This design was run with modified .lib files in place of the original ASAP7 PDK's. Gate delays, capacitances and power were changed (see the excerpt below), so these are not the results of the original ASAP7. The PDK's .lef, .gds and wire RC files are unchanged.

===== config.mk =====
export PLATFORM = asap7
export DESIGN_NAME = alu
export DESIGN_NICKNAME = d
export VERILOG_FILES = /design/src/rtl/alu_pkg.sv /design/src/rtl/alu_shifter.sv /design/src/rtl/alu.sv
export SDC_FILE = /design/constraint.sdc
export NUM_CORES = 1
export LEC_CHECK = 0
export BUFFER_PORTS_ARGS = -buffer_cell BUFx2_ASAP7_75t_R
export CAP_MARGIN = 30
export CORE_MARGIN = 1.5
export CORE_UTILIZATION = 50
export CORNER = TC
export CTS_BUF_LIST = BUFx16f_ASAP7_75t_R
export CTS_CLUSTER_DIAMETER = 10
export DETAILED_ROUTE_END_ITERATION = 10
export GPL_TIMING_DRIVEN = 0
export MAX_ROUTING_LAYER = M5
export PLACE_DENSITY_LB_ADDON = 0.05
export SLEW_MARGIN = 20
export SYNTH_ARGS = -nofsm -noshare
export SYNTH_HDL_FRONTEND = slang
export SYNTH_SLANG_ARGS = --single-unit
export TC_NLDM_LIB_FILES = /design/modified/asap7sc7p5t_AO_RVT_TT_nldm_211120.lib /design/modified/asap7sc7p5t_INVBUF_RVT_TT_nldm_220122.lib /design/modified/asap7sc7p5t_OA_RVT_TT_nldm_211120.lib /design/modified/asap7sc7p5t_SIMPLE_RVT_TT_nldm_211120.lib /design/modified/asap7sc7p5t_SEQ_RVT_TT_nldm_220123.lib

===== constraint.sdc =====
# times in ps, capacitances in fF
create_clock -name clk -period 1215 [get_ports clk]
set_clock_uncertainty 20 [all_clocks]
set_input_delay 182.25 -clock clk [delete_from_list [all_inputs] [get_ports clk]]
set_output_delay 182.25 -clock clk [all_outputs]
set_load 1 [all_outputs]

===== src/rtl/alu_pkg.sv =====
// Shared definitions for the alu block.
//   alu_op_e : 4-bit opcode encoding carried on the alu operation port.
//   ALU_OP_W : width of the opcode field.
package alu_pkg;

  localparam int unsigned ALU_OP_W = 4;

  typedef enum logic [ALU_OP_W-1:0] {
    OP_ADD = 4'd0,
    OP_SUB = 4'd1,
    OP_MUL = 4'd2,
    OP_DIV = 4'd3,
    OP_AND = 4'd4,
    OP_OR  = 4'd5,
    OP_NOT = 4'd6,
    OP_SHL = 4'd7,
    OP_SHR = 4'd8
  } alu_op_e;

endpackage


===== src/rtl/alu_shifter.sv =====
// Combinational barrel shifter for the alu.
//   a      : value to shift
//   b      : shift amount, full unsigned value of the operand
//   left   : 1 = shift left, 0 = shift right
//   arith  : right shifts only; 1 = sign-fill, 0 = zero-fill
//   result : shifted value
// Shift amounts of N or more saturate: 0 for left/logical right,
// all copies of a[N-1] for arithmetic right.
module alu_shifter #(
  parameter int unsigned N = 8
) (
  input  logic [N-1:0] a,
  input  logic [N-1:0] b,
  input  logic         left,
  input  logic         arith,
  output logic [N-1:0] result
);

  logic oversize;

  // Compare in a fixed 64-bit domain so the check works for every legal N.
  assign oversize = (64'(b) >= 64'(N));

  always_comb begin
    result = '0;
    if (left) begin
      result = oversize ? '0 : (a << b);
    end else if (arith) begin
      result = oversize ? {N{a[N-1]}} : N'($signed(a) >>> b);
    end else begin
      result = oversize ? '0 : (a >> b);
    end
  end

endmodule


===== src/rtl/alu.sv =====
// N-bit integer ALU with registered outputs (1-cycle latency, one op per cycle).
//   clk, rst    : rising-edge clock, synchronous active-high reset
//   a, b        : operands (b is also the shift amount)
//   operation   : opcode, see alu_pkg::alu_op_e; undefined codes give 0
//   is_signed   : two's-complement semantics for div and shr
//   result      : registered result
//   zero        : result is all zeros
//   carry       : add carry-out / sub borrow, 0 otherwise
//   overflow    : signed overflow of add/sub, 0 otherwise
//   div_by_zero : div with b == 0 (result forced to all ones)
module alu
  import alu_pkg::*;
#(
  parameter int unsigned N = 8
) (
  input  logic                clk,
  input  logic                rst,
  input  logic [N-1:0]        a,
  input  logic [N-1:0]        b,
  input  logic [ALU_OP_W-1:0] operation,
  input  logic                is_signed,
  output logic [N-1:0]        result,
  output logic                zero,
  output logic                carry,
  output logic                overflow,
  output logic                div_by_zero
);

  localparam logic [N-1:0] MOST_NEG = {1'b1, {(N-1){1'b0}}};

  alu_op_e      op;
  logic [N:0]   sum;
  logic [N:0]   diff;
  logic [N-1:0] prod;
  logic [N-1:0] quot;
  logic [N-1:0] shifted;
  logic         b_zero;

  logic [N-1:0] res_d;
  logic         carry_d;
  logic         ovf_d;
  logic         dbz_d;

  assign op     = alu_op_e'(operation);
  assign sum    = {1'b0, a} + {1'b0, b};
  assign diff   = {1'b0, a} - {1'b0, b};
  assign prod   = a * b;
  assign b_zero = (b == '0);

  // Zero divisor and most-negative / -1 are resolved explicitly so the
  // native divide operator never sees an undefined case.
  always_comb begin
    quot = '0;
    if (b_zero) begin
      quot = '1;
    end else if (is_signed) begin
      if (a == MOST_NEG && b == '1) begin
        quot = MOST_NEG;
      end else begin
        quot = N'($signed(a) / $signed(b));
      end
    end else begin
      quot = a / b;
    end
  end

  alu_shifter #(.N(N)) u_shifter (
    .a      (a),
    .b      (b),
    .left   (op == OP_SHL),
    .arith  (is_signed),
    .result (shifted)
  );

  always_comb begin
    res_d   = '0;
    carry_d = 1'b0;
    ovf_d   = 1'b0;
    dbz_d   = 1'b0;
    case (op)
      OP_ADD: begin
        res_d   = sum[N-1:0];
        carry_d = sum[N];
        ovf_d   = (a[N-1] == b[N-1]) && (sum[N-1] != a[N-1]);
      end
      OP_SUB: begin
        res_d   = diff[N-1:0];
        carry_d = diff[N];
        ovf_d   = (a[N-1] != b[N-1]) && (diff[N-1] != a[N-1]);
      end
      OP_MUL: res_d = prod;
      OP_DIV: begin
        res_d = quot;
        dbz_d = b_zero;
      end
      OP_AND: res_d = a & b;
      OP_OR:  res_d = a | b;
      OP_NOT: res_d = ~a;
      OP_SHL: res_d = shifted;
      OP_SHR: res_d = shifted;
      default: res_d = '0;
    endcase
  end

  always_ff @(posedge clk) begin
    if (rst) begin
      result      <= '0;
      zero        <= 1'b1;
      carry       <= 1'b0;
      overflow    <= 1'b0;
      div_by_zero <= 1'b0;
    end else begin
      result      <= res_d;
      zero        <= (res_d == '0);
      carry       <= carry_d;
      overflow    <= ovf_d;
      div_by_zero <= dbz_d;
    end
  end

endmodule


===== asap7_excerpts/config.mk =====
# From asap7/config.mk (excerpt)
# A value set with ?= is a default, which the design's own settings replace.
export DONT_USE_CELLS          = *x1p*_ASAP7* *xp*_ASAP7*
export DONT_USE_CELLS          += SDF* ICG*
export IO_PLACER_H             ?= M4
export IO_PLACER_V             ?= M5
export PLACE_DENSITY ?= 0.60
export MIN_ROUTING_LAYER       ?= M2
export MIN_CLK_ROUTING_LAYER   ?= M4
export MAX_ROUTING_LAYER       ?= M7

===== asap7_excerpts/tech.lef =====
# From asap7/lef/asap7_tech_1x_201209.lef (excerpt)
LAYER M1
  TYPE ROUTING ;
  DIRECTION VERTICAL ;
  PITCH 0.036 ;
  WIDTH 0.018 ;
END M1
LAYER M2
  TYPE ROUTING ;
  DIRECTION HORIZONTAL ;
  WIDTH 0.018 ;
  PITCH 0.045 0.036 ;
END M2
LAYER M3
  TYPE ROUTING ;
  DIRECTION VERTICAL ;
  PITCH 0.036 ;
  WIDTH 0.018 ;
END M3
LAYER M4
  TYPE ROUTING ;
  DIRECTION HORIZONTAL ;
  PITCH 0.048 ;
  WIDTH 0.024 ;
END M4
LAYER M5
  TYPE ROUTING ;
  DIRECTION VERTICAL ;
  PITCH 0.048 ;
  WIDTH 0.024 ;
END M5
LAYER M6
  TYPE ROUTING ;
  DIRECTION HORIZONTAL ;
  PITCH 0.064 ;
  WIDTH 0.032 ;
END M6
LAYER M7
  TYPE ROUTING ;
  DIRECTION VERTICAL ;
  PITCH 0.064 ;
  WIDTH 0.032 ;
  TYPE ROUTING ;
  DIRECTION VERTICAL ;
END M7
# From asap7/lef/asap7sc7p5t_28_R_1x_220121a.lef (excerpt)
SITE asap7sc7p5t
  CLASS CORE ;
  SIZE 0.054 BY 0.270 ;
END asap7sc7p5t

===== asap7_excerpts/setRC.tcl =====
# From asap7/setRC.tcl (excerpt)
# kohm/um and fF/um, for estimates until the routed wires are extracted.
set_layer_rc -layer M2 -resistance 4.62311E-02 -capacitance 1.84542E-01
set_layer_rc -layer M3 -resistance 3.63251E-02 -capacitance 1.53955E-01
set_layer_rc -layer M4 -resistance 2.03083E-02 -capacitance 1.89434E-01
set_layer_rc -layer M5 -resistance 1.93005E-02 -capacitance 1.71593E-01
set_layer_rc -layer M6 -resistance 1.18619E-02 -capacitance 1.76146E-01
set_layer_rc -layer M7 -resistance 1.25311E-02 -capacitance 1.47030E-01
set_wire_rc -signal -resistance 3.23151E-02 -capacitance 1.73323E-01
set_wire_rc -clock -resistance 5.13971E-02 -capacitance 1.44549E-01

===== asap7_excerpts/modified/cells.lib =====
/* modified .lib: these are not the original PDK's values */
/* Excerpt of the modified library that the flow read. It holds, for a selection of cell families,
   the type with the most total area after synthesis (run 1). Some cells of the worst setup path
   after synthesis (run 1) are included. Delay tables are given for some arcs of that path, cut to
   the rows and columns near its slews and loads. Of an arc's conditions, only those that set its
   delay on the path are kept. Further tables are examples, with their first few index points only.
   Units and nominal conditions, the same in each file, are given once. Everything else is left out.
   */
/* /design/modified/asap7sc7p5t_AO_RVT_TT_nldm_211120.lib (modified) */
library (asap7sc7p5t_AO_RVT_TT_nldm_211120) {
  delay_model : table_lookup;
  capacitive_load_unit (1,ff);
  leakage_power_unit : "1pW";
  time_unit : "1ps";
  voltage_unit : "1V";
  nom_voltage : 0.7;
  lu_table_template (delay_template_7x7_x1) {
    variable_1 : input_net_transition;
    variable_2 : total_output_net_capacitance;
  }
  power_lut_template (power_template_7x7_x1) {
    variable_1 : input_transition_time;
    variable_2 : total_output_net_capacitance;
  }
  cell (AO21x1_ASAP7_75t_R) {
    area : 0.08748;
    leakage_power () {
      value : 103.133;
    }
    pin (Y) {
      direction : output;
      function : "(A1 * A2) + (B)";
      max_capacitance : 46.08;
      internal_power () {
        related_pin : "B";
        when : "(!A1 * !A2)";
        rise_power (power_template_7x7_x1) {
          index_1 ("5, 10, 20");
          index_2 ("0.72, 1.44, 2.88");
          values ( \
            "0.0980398, 0.101972, 0.105192", \
            "0.0940046, 0.0977149, 0.101053", \
            "0.0900509, 0.0931779, 0.0973899" \
          );
        }
      }
    }
    pin (A1) {
      direction : input;
      capacitance : 0.728393;
      rise_capacitance : 0.728393;
      fall_capacitance : 0.717197;
    }
    pin (A2) {
      direction : input;
      capacitance : 0.746726;
      rise_capacitance : 0.746726;
      fall_capacitance : 0.746189;
    }
    pin (B) {
      direction : input;
      capacitance : 0.747665;
      rise_capacitance : 0.739508;
      fall_capacitance : 0.747665;
    }
  }
  cell (AO32x1_ASAP7_75t_R) {
    area : 0.11664;
    pin (Y) {
      direction : output;
      function : "(A1 * A2 * A3) + (B1 * B2)";
      max_capacitance : 46.08;
      timing () {
        related_pin : "B1";
        timing_sense : positive_unate;
        timing_type : combinational;
        when : "(A1 * A2 * !A3 * B2)";
        cell_rise (delay_template_7x7_x1) {
          index_1 ("10, 20, 40");
          index_2 ("0.72, 1.44");
          values ( \
            "18.0541, 20.9826", \
            "20.3447, 23.2478", \
            "24.4769, 27.4378" \
          );
        }
      }
    }
    pin (A1) {
      direction : input;
      capacitance : 0.658143;
      rise_capacitance : 0.653049;
      fall_capacitance : 0.658143;
    }
    pin (A2) {
      direction : input;
      capacitance : 0.546102;
      rise_capacitance : 0.546102;
      fall_capacitance : 0.541268;
    }
    pin (A3) {
      direction : input;
      capacitance : 0.609578;
      rise_capacitance : 0.609578;
      fall_capacitance : 0.603977;
    }
    pin (B1) {
      direction : input;
      capacitance : 0.580397;
      rise_capacitance : 0.580397;
      fall_capacitance : 0.580378;
    }
    pin (B2) {
      direction : input;
      capacitance : 0.525484;
      rise_capacitance : 0.525484;
      fall_capacitance : 0.518071;
    }
  }
}
/* /design/modified/asap7sc7p5t_INVBUF_RVT_TT_nldm_220122.lib (modified) */
library (asap7sc7p5t_INVBUF_RVT_TT_nldm_211120) {
  lu_table_template (delay_template_7x7_x1) {
    variable_1 : input_net_transition;
    variable_2 : total_output_net_capacitance;
  }
  cell (BUFx2_ASAP7_75t_R) {
    area : 0.0729;
    leakage_power () {
      value : 80.4913;
    }
    pin (Y) {
      direction : output;
      function : "A";
      max_capacitance : 92.16;
      timing () {
        related_pin : "A";
        timing_sense : positive_unate;
        timing_type : combinational;
        cell_fall (delay_template_7x7_x1) {
          index_1 ("5, 10, 20");
          index_2 ("5.76, 11.52, 23.04");
          values ( \
            "13.6581, 18.5939, 28.1998", \
            "14.5289, 19.4651, 29.0885", \
            "16.3279, 21.3161, 30.9348" \
          );
        }
      }
    }
    pin (A) {
      direction : input;
      capacitance : 0.470166;
      rise_capacitance : 0.470166;
      fall_capacitance : 0.470122;
    }
  }
  cell (INVx1_ASAP7_75t_R) {
    area : 0.04374;
    leakage_power () {
      value : 26.091;
    }
    pin (Y) {
      direction : output;
      function : "!A";
      max_capacitance : 46.08;
      timing () {
        related_pin : "A";
        timing_sense : negative_unate;
        timing_type : combinational;
        cell_rise (delay_template_7x7_x1) {
          index_1 ("40, 80, 160");
          index_2 ("0.72, 1.44, 2.88, 5.76");
          values ( \
            "14.1209, 18.6287, 25.4125, 35.9657", \
            "18.9754, 25.311, 34.8666, 48.8876", \
            "25.7087, 34.4742, 47.7549, 67.2937" \
          );
        }
      }
    }
    pin (A) {
      direction : input;
      capacitance : 0.719116;
      rise_capacitance : 0.719116;
      fall_capacitance : 0.718791;
    }
  }
}
/* /design/modified/asap7sc7p5t_OA_RVT_TT_nldm_211120.lib (modified) */
library (asap7sc7p5t_OA_RVT_TT_nldm_211120) {
  lu_table_template (delay_template_7x7_x1) {
    variable_1 : input_net_transition;
    variable_2 : total_output_net_capacitance;
  }
  cell (OA21x2_ASAP7_75t_R) {
    area : 0.10206;
    leakage_power () {
      value : 72.907;
    }
    pin (Y) {
      direction : output;
      function : "(A1 * B) + (A2 * B)";
      max_capacitance : 92.16;
      timing () {
        related_pin : "A1";
        timing_sense : positive_unate;
        timing_type : combinational;
        cell_rise (delay_template_7x7_x1) {
          index_1 ("5, 10");
          index_2 ("1.44, 2.88, 5.76");
          values ( \
            "14.3037, 16.8046, 21.1453", \
            "15.3351, 17.8343, 22.1696" \
          );
        }
      }
    }
    pin (A1) {
      direction : input;
      capacitance : 0.571325;
      rise_capacitance : 0.563559;
      fall_capacitance : 0.571325;
    }
    pin (A2) {
      direction : input;
      capacitance : 0.602438;
      rise_capacitance : 0.601442;
      fall_capacitance : 0.602438;
    }
    pin (B) {
      direction : input;
      capacitance : 0.589834;
      rise_capacitance : 0.589834;
      fall_capacitance : 0.582064;
    }
  }
}
/* /design/modified/asap7sc7p5t_SIMPLE_RVT_TT_nldm_211120.lib (modified) */
library (asap7sc7p5t_SIMPLE_RVT_TT_nldm_211120) {
  lu_table_template (delay_template_7x7_x1) {
    variable_1 : input_net_transition;
    variable_2 : total_output_net_capacitance;
  }
  power_lut_template (power_template_7x7_x1) {
    variable_1 : input_transition_time;
    variable_2 : total_output_net_capacitance;
  }
  cell (AND2x2_ASAP7_75t_R) {
    area : 0.08748;
    leakage_power () {
      value : 121.327;
    }
    pin (Y) {
      direction : output;
      function : "(A * B)";
      max_capacitance : 92.16;
    }
    pin (A) {
      direction : input;
      capacitance : 0.608991;
      rise_capacitance : 0.608991;
      fall_capacitance : 0.59233;
    }
    pin (B) {
      direction : input;
      capacitance : 0.663166;
      rise_capacitance : 0.662791;
      fall_capacitance : 0.663166;
    }
  }
  cell (AND4x2_ASAP7_75t_R) {
    area : 0.11664;
    pin (Y) {
      direction : output;
      function : "(A * B * C * D)";
      max_capacitance : 92.16;
      timing () {
        related_pin : "D";
        timing_sense : positive_unate;
        timing_type : combinational;
        cell_rise (delay_template_7x7_x1) {
          index_1 ("5, 10, 20");
          index_2 ("1.44, 2.88");
          values ( \
            "18.6423, 21.1006", \
            "19.1346, 21.5938", \
            "19.9559, 22.4205" \
          );
        }
      }
    }
    pin (A) {
      direction : input;
      capacitance : 0.748569;
      rise_capacitance : 0.747349;
      fall_capacitance : 0.748569;
    }
    pin (B) {
      direction : input;
      capacitance : 0.694455;
      rise_capacitance : 0.694455;
      fall_capacitance : 0.68068;
    }
    pin (C) {
      direction : input;
      capacitance : 0.691341;
      rise_capacitance : 0.691341;
      fall_capacitance : 0.675907;
    }
    pin (D) {
      direction : input;
      capacitance : 0.712928;
      rise_capacitance : 0.712928;
      fall_capacitance : 0.696941;
    }
  }
  cell (FAx1_ASAP7_75t_R) {
    area : 0.20412;
    leakage_power () {
      value : 161.264;
    }
    pin (CON) {
      direction : output;
      function : "(!A * !B) + (!A * !CI) + (!B * !CI)";
      max_capacitance : 46.08;
      timing () {
        related_pin : "B";
        timing_sense : negative_unate;
        timing_type : combinational;
        when : "(A * !CI)";
        cell_fall (delay_template_7x7_x1) {
          index_1 ("20, 40");
          index_2 ("1.44, 2.88");
          values ( \
            "23.0423, 30.8738", \
            "28.8782, 36.858" \
          );
        }
      }
      internal_power () {
        related_pin : "CI";
        when : "(!A * B)";
        rise_power (power_template_7x7_x1) {
          index_1 ("5, 10");
          index_2 ("0.72, 1.44");
          values ( \
            "0.111649, 0.112083", \
            "0.11086, 0.111241" \
          );
        }
      }
    }
    pin (SN) {
      direction : output;
      function : "(A * B * !CI) + (A * !B * CI) + (!A * B * CI) + (!A * !B * !CI)";
      max_capacitance : 46.08;
    }
    pin (A) {
      direction : input;
      capacitance : 1.75388;
      rise_capacitance : 1.75036;
      fall_capacitance : 1.75388;
    }
    pin (B) {
      direction : input;
      capacitance : 1.91684;
      rise_capacitance : 1.91603;
      fall_capacitance : 1.91684;
    }
    pin (CI) {
      direction : input;
      capacitance : 1.43468;
      rise_capacitance : 1.43261;
      fall_capacitance : 1.43468;
    }
  }
  cell (NAND2x1_ASAP7_75t_R) {
    area : 0.08748;
    leakage_power () {
      value : 48.3548;
    }
    pin (Y) {
      direction : output;
      function : "(!A) + (!B)";
      max_capacitance : 46.08;
      timing () {
        related_pin : "A";
        timing_sense : negative_unate;
        timing_type : combinational;
        cell_rise (delay_template_7x7_x1) {
          index_1 ("5, 10, 20");
          index_2 ("0.72, 1.44, 2.88");
          values ( \
            "5.49986, 7.07089, 10.1351", \
            "6.40902, 8.03162, 11.0856", \
            "8.34787, 9.93989, 13.0317" \
          );
        }
      }
    }
    pin (A) {
      direction : input;
      capacitance : 1.20802;
      rise_capacitance : 1.20802;
      fall_capacitance : 1.16384;
    }
    pin (B) {
      direction : input;
      capacitance : 1.2082;
      rise_capacitance : 1.20639;
      fall_capacitance : 1.2082;
    }
  }
  cell (NOR2x1_ASAP7_75t_R) {
    area : 0.08748;
    leakage_power () {
      value : 70.574;
    }
    pin (Y) {
      direction : output;
      function : "(!A * !B)";
      max_capacitance : 46.08;
      timing () {
        related_pin : "B";
        timing_sense : negative_unate;
        timing_type : combinational;
        cell_rise (delay_template_7x7_x1) {
          index_1 ("10, 20");
          index_2 ("0.72, 1.44, 2.88");
          values ( \
            "8.64497, 11.3292, 16.3514", \
            "10.9273, 14.0844, 19.2445" \
          );
        }
      }
    }
    pin (A) {
      direction : input;
      capacitance : 1.07146;
      rise_capacitance : 1.03121;
      fall_capacitance : 1.07146;
    }
    pin (B) {
      direction : input;
      capacitance : 1.08838;
      rise_capacitance : 1.08838;
      fall_capacitance : 1.08574;
    }
  }
  cell (OR3x1_ASAP7_75t_R) {
    area : 0.08748;
    leakage_power () {
      value : 54.3326;
    }
    pin (Y) {
      direction : output;
      function : "(A) + (B) + (C)";
      max_capacitance : 46.08;
    }
    pin (A) {
      direction : input;
      capacitance : 0.520528;
      rise_capacitance : 0.520528;
      fall_capacitance : 0.518683;
    }
    pin (B) {
      direction : input;
      capacitance : 0.486695;
      rise_capacitance : 0.476734;
      fall_capacitance : 0.486695;
    }
    pin (C) {
      direction : input;
      capacitance : 0.486946;
      rise_capacitance : 0.476056;
      fall_capacitance : 0.486946;
    }
  }
  cell (OR4x1_ASAP7_75t_R) {
    area : 0.10206;
    pin (Y) {
      direction : output;
      function : "(A) + (B) + (C) + (D)";
      max_capacitance : 46.08;
      timing () {
        related_pin : "D";
        timing_sense : positive_unate;
        timing_type : combinational;
        cell_fall (delay_template_7x7_x1) {
          index_1 ("10, 20, 40");
          index_2 ("0.72, 1.44, 2.88");
          values ( \
            "27.5098, 30.4722, 35.2887", \
            "28.8708, 31.8485, 36.6645", \
            "31.3617, 34.3307, 39.1223" \
          );
        }
      }
    }
    pin (A) {
      direction : input;
      capacitance : 0.524634;
      rise_capacitance : 0.524634;
      fall_capacitance : 0.521398;
    }
    pin (B) {
      direction : input;
      capacitance : 0.485632;
      rise_capacitance : 0.476145;
      fall_capacitance : 0.485632;
    }
    pin (C) {
      direction : input;
      capacitance : 0.482044;
      rise_capacitance : 0.472586;
      fall_capacitance : 0.482044;
    }
    pin (D) {
      direction : input;
      capacitance : 0.499164;
      rise_capacitance : 0.488217;
      fall_capacitance : 0.499164;
    }
  }
  cell (XNOR2x2_ASAP7_75t_R) {
    area : 0.16038;
    leakage_power () {
      value : 165.576;
    }
    pin (Y) {
      direction : output;
      function : "(A * B) + (!A * !B)";
      max_capacitance : 92.16;
      timing () {
        related_pin : "A";
        timing_sense : positive_unate;
        timing_type : combinational;
        when : "B";
        cell_rise (delay_template_7x7_x1) {
          index_1 ("5, 10, 20");
          index_2 ("1.44, 2.88, 5.76");
          values ( \
            "13.8533, 16.1913, 20.2063", \
            "14.5838, 16.9214, 20.9372", \
            "16.006, 18.3359, 22.3367" \
          );
        }
      }
      internal_power () {
        related_pin : "B";
        when : "!A";
        rise_power (power_template_7x7_x1) {
          index_1 ("5, 10, 20");
          index_2 ("1.44, 2.88, 5.76");
          values ( \
            "0.274227, 0.278616, 0.282929", \
            "0.27201, 0.276217, 0.280372", \
            "0.268745, 0.272952, 0.277344" \
          );
        }
      }
    }
    pin (A) {
      direction : input;
      capacitance : 1.20609;
      rise_capacitance : 1.20081;
      fall_capacitance : 1.20609;
    }
    pin (B) {
      direction : input;
      capacitance : 1.16603;
      rise_capacitance : 1.16603;
      fall_capacitance : 1.03635;
    }
  }
}
/* /design/modified/asap7sc7p5t_SEQ_RVT_TT_nldm_220123.lib (modified) */
library (asap7sc7p5t_SEQ_RVT_TT_nldm_220123) {
  lu_table_template (delay_template_7x7) {
    variable_1 : input_net_transition;
    variable_2 : total_output_net_capacitance;
  }
  cell (DFFHQNx1_ASAP7_75t_R) {
    area : 0.2916;
    leakage_power () {
      value : 110.274;
    }
    pin (QN) {
      direction : output;
      function : "IQN";
      max_capacitance : 46.08;
      timing () {
        related_pin : "CLK";
        timing_sense : non_unate;
        timing_type : rising_edge;
        cell_rise (delay_template_7x7) {
          index_1 ("5, 10");
          index_2 ("0.72, 1.44");
          values ( \
            "34.6953, 38.3013", \
            "35.9724, 39.5824" \
          );
        }
      }
    }
    pin (CLK) {
      direction : input;
      capacitance : 0.441504;
      rise_capacitance : 0.441254;
      fall_capacitance : 0.441504;
    }
    pin (D) {
      direction : input;
      capacitance : 0.519704;
      rise_capacitance : 0.519704;
      fall_capacitance : 0.516807;
    }
    ff (IQN,IQNN) {
      clocked_on : "CLK";
      next_state : "!D";
    }
  }
}

# results with the modified .lib
# == Yosys cells after proc, flatten, opt, wreduce, memory -nomap -nowiden ==
# Index checks and enable logic that the tools add are counted.
# totals
out_inout_bits,12
ff_bits,12
in_bits,23
elab_cells,51
# classes
shift,3
bitwise_logic,4
div,2
n_lt_le_gt_ge,1
add_sub_neg,2
n_reduce_logical,8
n_mux,11
n_mul,1
eq_ne,14
# op_table
operator,count
two-way mux 8 bit,8
case mux 8 bit (8 select lines),1
divider 8 x 8 -> 8 bit,2
"equality test 4 x 3 -> 1 bit, second input constant",4
"equality test 8 bit, second input constant",2
logical NOT 8 bit,2
adder 8 x 8 -> 9 bit,1
subtractor 8 x 8 -> 9 bit,1
AND 8 bit,1
"equality test 4 x 2 -> 1 bit, second input constant",2
"greater-or-equal comparator 8 x 4 -> 1 bit, second input constant",1
multiplier 8 x 8 -> 8 bit,1
NOT 8 bit,1
OR 8 bit,1
left shift 8 x 8 -> 8 bit,1
right shift 8 x 8 -> 8 bit,1
>>> shifter 8 x 8 -> 8 bit,1
"equality test 4 x 1 -> 1 bit, second input constant",1
"equality test 4 bit, second input constant",1
logical NOT 4 bit,1
case mux 1 bit (2 select lines),2
OR reduction 2 bit,2
logical AND 1 bit,3
inequality test 1 bit,3
other kinds (2),2

# == Longest topological paths before layout ==
# Gate-level depths: netlist (run 1).
# logic_depth
ltp_word,7
ltp_mapped,47

# == By module ==
# A second synthesis (run 1) with hierarchy kept.
# unflattened
hier_cells,1136
area_unflattened_um2,122.807
# by_module_without_submodules
module,seq_area_each_um2,instances,cells_per_inst,area_per_inst_um2
alu,3.499,1,997,109.073
alu_shifter,0.000,1,139,13.734

# == Worst setup path before layout (run 1) ==
# OpenSTA, ideal clock, no wires.
# synth_path
path_type,input -> register
start,in b[7]
end,reg zero
required_time_ps,1184.7
cell_stages,46
arrival_time_ps,1094.8
n_path_buf,4
path_slack_ps,89.9
cell_sequence,BUFx2 BUFx2 OR4x1 OR2x2 BUFx2 OAI21x1 FAx1 INVx1 AOI21x1 OA21x2 AND4x1 OR2x2 FAx1 INVx1 FAx1 AO21x1 AO211x2 OA31x2 [10 not listed] FAx1 INVx1 AND5x1 OR5x1 AO221x1 AND2x2 NOR2x1 AO21x1 AO32x1 OR3x1 OA211x2 OA21x2 MAJx2 AO21x1 OA21x2 AND5x1 AO21x1 AND4x2
# synth_between
elab_chain_len,7
word_cells_on_any_way,24
cone_classes,add/sub: 2; mul: 1; div: 2; order compare: 1; eq/ne: 1; shift: 3; mux: 9; bitwise: 2; reduce/logical: 3
# synth_lines
item,line_no,text
"start, declared",alu.sv:19,"input logic [N-1:0] b,"
"parallel branches: the longest is 5 deep, another holds divider 8 x 8 -> 8 bit",n/a,
case mux 8 bit (8 select lines) (*),alu.sv:80,case (op)
logical NOT 8 bit (*),alu.sv:114,zero <= (res_d == '0);
"end signal, assigned",alu.sv:114,
"end, declared",alu.sv:23,"output logic zero,"
# Mark *: on every way between the ends.
# A chain may end at the register's enable or synchronous reset.

# == Worst setup path after layout (run 1) ==
# layout_path
start,in b[0]
end,reg result[4]
# layout_between
elab_chain_len,6
word_cells_on_any_way,21
cone_classes,add/sub: 2; mul: 1; div: 2; order compare: 1; eq/ne: 1; shift: 3; mux: 9; reduce/logical: 2
# layout_lines
item,line_no,text
"parallel branches: the longest is 5 deep, another holds divider 8 x 8 -> 8 bit",n/a,
case mux 8 bit (8 select lines) (*),alu.sv:80,
"end signal, assigned",alu.sv:113,result <= res_d;
"end, declared",alu.sv:22,"output logic [N-1:0] result,"
# Marks and branches as above.

# == Cells and area after synthesis (run 1), for the excerpt's cell types ==
# synth_cells_by_type
cell_type,count,area_um2
XNOR2x2,80,12.830
AO21x1,83,7.261
FAx1,35,7.144
AND2x2,81,7.086
NAND2x1,71,6.211
OA21x2,52,5.307
BUFx2,72,5.249
OR3x1,56,4.899
INVx1,98,4.287
DFFHQNx1,12,3.499
NOR2x1,39,3.412
OR4x1,21,2.143
AO32x1,14,1.633
AND4x2,1,0.117
other types (30),334,43.376
all cells,1049,114.453

# == Worst setup path after synthesis (run 1), arc by arc ==
# OpenSTA, ideal clock, no wires.
# synth_path_start
path_type,input -> register
port_arrival_ps,182.2
# synth_arcs
cell_type,pins,edges,input_transition_ps,fanout,output_load_fF,cell_delay_ps,out_arrival_ps
BUFx2,A to Y,fall to fall,0.0,9,5.97,13.0,195.2
BUFx2,A to Y,fall to fall,12.4,10,6.22,15.4,210.6
OR4x1,D to Y,fall to fall,12.8,4,2.47,34.3,244.9
OR2x2,A to Y,fall to fall,19.0,1,0.47,18.0,262.9
BUFx2,A to Y,fall to fall,5.8,10,7.24,15.1,278.0
OAI21x1,A1 to Y,fall to rise,14.5,2,3.40,16.3,294.3
FAx1,B to CON,rise to fall,25.2,4,2.83,32.2,326.5
INVx1,A to Y,fall to rise,45.3,2,2.17,23.1,349.6
AOI21x1,A1 to Y,rise to fall,27.1,3,2.35,14.4,364.0
OA21x2,B to Y,fall to fall,17.4,4,3.85,17.8,381.8
AND4x1,D to Y,fall to fall,13.1,2,1.55,11.5,393.2
OR2x2,B to Y,fall to fall,7.3,1,1.92,17.9,411.1
[22 not listed],n/a,n/a,n/a,n/a,n/a,n/a,n/a
NOR2x1,B to Y,fall to rise,12.7,1,0.74,9.3,925.0
AO21x1,B to Y,rise to rise,12.5,2,1.04,13.1,938.1
AO32x1,B1 to Y,rise to rise,10.2,1,0.52,17.3,955.3
OR3x1,A to Y,rise to rise,9.1,1,0.42,9.8,965.1
OA211x2,C to Y,rise to rise,5.4,1,0.56,16.9,982.0
OA21x2,A1 to Y,rise to rise,7.2,1,0.92,13.9,995.8
MAJx2,C to Y,rise to rise,6.8,1,0.73,20.1,1015.9
AO21x1,A1 to Y,rise to rise,9.1,1,0.56,12.6,1028.5
OA21x2,A1 to Y,rise to rise,7.1,2,1.68,15.2,1043.7
AND5x1,C to Y,rise to rise,9.0,1,0.75,20.5,1064.2
AO21x1,A2 to Y,rise to rise,8.8,1,0.71,13.3,1077.5
AND4x2,D to Y,rise to rise,8.1,1,0.52,17.4,1094.8
# synth_path_end
arrival_time_ps,1094.8
required_time_ps,1184.7
path_slack_ps,89.9

# results with the modified .lib
==> impl_metrics.py, run 1 <==
metrics = {
    "status": {
        "outcome": "complete, no violations",
    },
    "synth": {
        "synthCells": 1049,
        "synth_seq_cells": 12,
        "synth_ff_type": "DFFHQNx1",
        "ys_warn_count": 1,
        "ys_types": 44,
        "syn_area_um2": 114,
        "synth-async-reset-ratio_pct": 0,
        "ys_seq_area_share_pct": 3.06,
        "syn_avg_cell_area_um2": 0.109,
        "syn_nets": 1107,
    },
    "clock_tree": {
        "postCtsHoldBufs": 0,
        "cts_resized": 0,
        "cts-root-buf": "BUFx16f",
        "cts_tree": "done",
        "cts_buffers": 3,
        "clk_transition_reported_paths_ps": 4,
        "cts.sink_count": 12,
        "clockBufferDepth": 2,
        "h-tree-depth": 1,
    },
    "place": {
        "dpl.cell_count": 1186,
        "numPortBuffers": 27,
        "dpl_cell_area_um2": 120,
        "place.gp.congestion": 0.724,
        "post-dp-hpwl_mm": 2.67,
    },
    "route": {
        "routed_wl_mm": 3.26,
        "wl_per_cell_um": 2.71,
        "drt_iter0_drc": 246,
        "postRouteAntennaNets": 0,
        "remaining_drc_errors": 0,
        "vias_per_cell": 8.41,
        "drtPass1Iterations": 4,
        "vias": 10100,
    },
    "cells_and_area": {
        "drive_gt1_share_pct": 43.1,
        "fillers": 1346,
        "fin_area_um2": 122,
        "antennaDiodeCount": 0,
        "area_growth_pct": 6.52,
        "post-route-util_pct": 54.5,
        "fin_nets": 1153,
        "instances_no_fill": 1204,
        "layout_common_cells": "99 x INVx1, 99 x BUFx2, 83 x AO21x1",
    },
    "grt": {
        "grt_overflow_total": 0,
        "grt_pass1_vias": 8618,
        "grt_start_max_net_pins": 13,
        "grt_pass1_wl_mm": 4.91,
        "grt_usage_pct": 15.1,
    },
    "critical_path": {
        "crit_family": "compound AO/OA/AOI/OAI gates",
        "crit_type": "in2reg",
        "crit_arrival_ps": 1162,
        "slowest_stage": "FAx1",
        "crit_buf_inv": 11,
        "worst_ep_required_time_ps": 1201,
        "slowest_delay_ps": 56,
        "crit_top_cell": "BUFx2",
        "cp-end-kind": "register",
        "cp.depth": 40,
        "crit_fanout": 10,
        "cp-start-kind": "input pin",
    },
    "power_and_ir_drop": {
        "total_leakage_power_nw": 63.4,
        "p_total_mw": 0.218,
        "p_per_area_nw_per_um2": 1790,
        "vdd_drop_max_mv": 1.11,
    },
    "timing": {
        "fin_setup_tns_ps": 0,
        "fin_crit_ps": 1176,
        "worstMarginPinSlew_ps": 116,
        "max_slew_margin_pct": 63.7,
        "maxSlewViolCount": 0,
        "min_period_over_period_pct": 96.8,
        "fmax_mhz": 851,
        "hold_viol_final": 0,
        "report.final.setup_viol": 0,
        "rsz0062_at_grt": "false",
    },
    "die": {
        "ios": 35,
        "start_util_pct": 51.2,
        "die-area_um2": 329,
        "rows": 55,
        "core_um2": 224,
        "die_h_um": 18.1,
        "die_x_um": 18.1,
    },
    "hold_path": {
        "hold_depth": 3,
        "hp-class": "in2reg",
    },
    "job": {
        "maxCapViolCount": 0,
    },
}
==> kinds of logic after synthesis <==
kind of cell	after synthesis	synth area share, %
buffers and inverters	176	8.99
XOR/XNOR	87	12.2
flip-flops	12	3.06
AO/OA/AOI/OAI	332	36.0
AND/OR/NAND/NOR	389	31.4
adder cells (fa/ha/maj)	53	8.31
==> layer usage <==
layer	track usage, %	vias up	wire, um	part of all wire [%]
M1	-	3775	-	-
M2	31.1	5647	1370	42
M3	22.5	678	1510	46
M4	2.14	29	363	11
M5	0.481	0	14	0.43
M6	-	0	0	0
M7	-	-	0	0
==> area by class of cell <==
| type | count | area [um^2] | share of cell area, % |
|---|---|---|---|
| inverter | 98 | 4.29 | 3.52 |
| buffer | 78 | 6.01 | 4.93 |
| clock buffer | 3 | 0.962 | 0.789 |
| sequential | 12 | 3.50 | 2.87 |
| clock inverter | 1 | 0.0437 | 0.0359 |
| multi-input combinational | 861 | 101 | 82.6 |
| timing repair buffer | 41 | 3.25 | 2.67 |
| tap | 110 | 3.21 | 2.63 |
==> path summary, 6_finish.rpt <==
path	startpoint	end	slack, ps
worst max-delay path	b[0]	result[4]	39
worst min-delay path	rst	result[1]	168
==> power by group <==
part / leakage (nW) / switching [mW] / internal (mW)
combinational: 61.2 / 0.118 / 0.0669
clock: 0.919 / 0.00475 / 0.0148
sequential: 1.28 / 0.000275 / 0.0134
total: 63.4 / 0.123 / 0.0951
==> state kept, by name (all words and copies together), names as in the netlist <==
| signal | flops |
|---|---|
| carry | 1 |
| div_by_zero | 1 |
| overflow | 1 |
| result | 8 |
| zero | 1 |
==> through the flow <==
step                      worst slack [ps]  hold slack [ps]
after floorplan                       89.9              175
after global placement               -17.4              186
after detailed placement             -21.9              186
after CTS                             3.45              168
after global routing                  8.07              170
final                                 39.2              168
==> cells in the mapped netlist (all sizes together), types with 10 or more instances <==
| library cell | n | area share (%) |
|---|---|---|
| AO21 | 83 | 6.3 |
| OA21 | 52 | 4.6 |
| MAJ | 18 | 2.1 |
| AO211 | 12 | 2.4 |
| XNOR2 | 80 | 11 |
| AOI211 | 18 | 2.8 |
| AO22 | 10 | 1.2 |
| OR3 | 56 | 4.3 |
| BUF | 78 | 5.2 |
| OR2 | 28 | 2.1 |
| INV | 98 | 3.7 |
| AND4 | 15 | 1.4 |
| NOR2 | 39 | 3.0 |
| AND2 | 81 | 6.2 |
| NAND2 | 72 | 5.6 |
| FA | 35 | 6.2 |
| AO221 | 14 | 1.8 |
| AOI21 | 29 | 3.0 |
| AND3 | 47 | 3.6 |
| DFFHQN | 12 | 3.1 |
| AO32 | 14 | 1.4 |
| AND5 | 10 | 1.0 |
| OAI21 | 20 | 2.0 |
| OA211 | 41 | 4.2 |
| OR4 | 22 | 2.0 |
==> timing repair <==
action / 4_1_cts / 5_1_grt
setup buffers: 2 / 12
endpoints found under the setup margin: 2 / 5
pin swaps: 1 / 4
Power figures use the tool's default switching activity.
==> inputs of run 2 (changes only) <==
--- a/config.mk
+++ b/config.mk
@@ -7,6 +7,7 @@
 export LEC_CHECK = 0
 export BUFFER_PORTS_ARGS = -buffer_cell BUFx2_ASAP7_75t_R
 export CAP_MARGIN = 30
+export CORE_ASPECT_RATIO = 1.2
 export CORE_MARGIN = 1.5
 export CORE_UTILIZATION = 50
 export CORNER = TC
@@ -16,6 +17,7 @@
 export GPL_TIMING_DRIVEN = 0
 export MAX_ROUTING_LAYER = M5
 export PLACE_DENSITY_LB_ADDON = 0.05
+export RECOVER_POWER = 50
 export SLEW_MARGIN = 20
 export SYNTH_ARGS = -nofsm -noshare
 export SYNTH_HDL_FRONTEND = slang
# results with the modified .lib
==> impl_metrics.py, run 2 (same netlist as run 1, synthesis figures left out) <==
metrics = {
    "job": {
        "maxCapViolCount": 0,
    },
    "hold_path": {
        "hp-class": "in2reg",
    },
    "route": {
        "remaining_drc_errors": 0,
        "drtPass1Iterations": 4,
        "postRouteAntennaNets": 0,
        "routed_wl_mm": 3.31,
        "wl_m3_mm": 1.86,
        "wl_m4_um": 212,
        "vias_per_cell": 8.31,
        "wl_m2_mm": 1.17,
        "drt_iter0_drc": 286,
        "wl_per_cell_um": 2.72,
        "vias": 10100,
    },
    "critical_path": {
        "slowest_delay_ps": 55,
        "worst_ep_required_time_ps": 1201,
        "slowest_stage": "FAx1",
        "crit_top_cell": "BUFx2",
        "crit_type": "in2reg",
        "cp-end-kind": "register",
        "crit_arrival_ps": 1175,
        "cp-start-kind": "input pin",
        "crit_fanout": 10,
    },
    "grt": {
        "grt_pass1_wl_mm": 5.00,
        "grt_overflow_total": 0,
        "grt_usage_pct": 15.2,
        "grt_pass1_vias": 9095,
        "grt_start_max_net_pins": 13,
    },
    "timing": {
        "max_slew_margin_pct": 68.2,
        "report.final.setup_viol": 0,
        "timing.hold.ws_ps": 169,
        "min_period_over_period_pct": 97.9,
        "fin_ws_ps": 25.6,
        "rsz0062_at_grt": "false",
        "worstMarginPinSlew_ps": 102,
        "fin_crit_ps": 1189,
        "fmax_mhz": 841,
        "maxSlewViolCount": 0,
        "hold_viol_final": 0,
        "fin_setup_tns_ps": 0,
    },
    "power_and_ir_drop": {
        "p_sw_share_pct": 56.6,
        "p_per_area_nw_per_um2": 1790,
        "p_total_mw": 0.219,
        "power_frac_comb_pct": 85.0,
        "intPower_mw": 0.0949,
        "total_leakage_power_nw": 63.4,
        "vdd_drop_max_mv": 0.894,
        "seqPwrFrac_pct": 6.3,
        "clkPwrFrac_pct": 8.8,
        "p_switching_mw": 0.124,
    },
    "cells_and_area": {
        "fin_nets": 1153,
        "fillers": 1393,
        "final_common_cell": "BUFx2",
        "regMostFlops": "result",
        "drive_gt1_share_pct": 43.2,
        "antennaDiodeCount": 0,
        "post-route-util_pct": 54.7,
        "largest_register_ffs": 8,
        "area_growth_pct": 6.69,
        "layout_common_cells": "99 x BUFx2, 98 x INVx1, 83 x AO21x1",
    },
    "die": {
        "core_um2": 223,
        "die_h_um": 19.6,
        "die_x_um": 16.8,
        "die-area_um2": 329,
        "start_util_pct": 51.3,
        "ios": 35,
        "rows": 60,
    },
    "clock_tree": {
        "clk_transition_reported_paths_ps": 4,
        "cts-root-buf": "BUFx16f",
        "cts_buffers": 3,
        "h-tree-depth": 1,
        "clockBufferDepth": 2,
        "cts_tree": "done",
        "cts.sink_count": 12,
    },
    "place": {
        "numPortBuffers": 27,
        "place.gp.congestion": 0.747,
        "pre_cts_ws_ps": -33.2,
        "post-dp-hpwl_mm": 2.69,
    },
    "status": {
        "outcome": "complete, no violations",
    },
}
==> run 2: cell types whose count changed in the layout (fill, tap and decap cells not counted), sizes merged <==
| cell | previous run | this run |
|---|---|---|
| INV | 99 | 98 |
==> run 2: what timing repair did <==
action | 4_1_cts | 5_1_grt
gates resized for setup | 0 | 0
hold buffers | 0 | 0
setup buffers | 4 | 10
pin swaps | 2 | 4
hold endpoints to repair | 0 | 0
endpoints found under the setup margin | 3 | 4
==> run 2: worst paths after layout <==
kind	cells past startpoint	endpoint	start
max	39	result[4]	b[0]
min	3	result[1]	rst
==> run 2: power groups by stage <==
stage	sequential, mW	clock, mW	combinational, mW
4_1_cts	0.0137	0.0194	0.183
5_1_grt	0.0138	0.0198	0.193
3_3_place_gp	0.0138	0	0.181
2_1_floorplan	0.0138	0	0.157
6_report	0.0137	0.0192	0.186
3_5_place_dp	0.0138	0	0.181
==> run 2: area by class of cell <==
cell class | count | area (um^2) | area share [%]
well taps | 120 | 3.50 | 2.87
flip-flops and latches | 12 | 3.50 | 2.87
plain buffers | 78 | 6.01 | 4.92
inverters | 98 | 4.29 | 3.51
repair buffers | 41 | 3.19 | 2.61
clock buffers | 3 | 0.962 | 0.788
multi-input cells | 861 | 101 | 82.4
==> run 2: critical path, delay by kind of cell <==
kind / cells / cell delay (ps)
compound gates: 15 / 404
xor+xnor: 4 / 93
simple gates: 6 / 141
fa+ha+maj: 4 / 158
buf+inv: 10 / 174
==> run 2: per-stage QoR <==
step | instances | cell area, um^2
2_1_floorplan | 1049 | 114
3_3_place_gp | 1196 | 120
3_5_place_dp | 1196 | 120
4_1_cts | 1203 | 121
5_1_grt | 1213 | 122
6_report | 1213 | 122
==> run 2: metal layers <==
layer / share of wire (%) / vias to the layer above / global-route usage (%)
M3: 56 / 515 / 28.2
M6: 0 / 0 / -
M7: 0 / - / -
M1: - / 3775 / -
M5: 2.0 / 0 / 1.49
M2: 35 / 5739 / 24.9
M4: 6.4 / 54 / 0.747
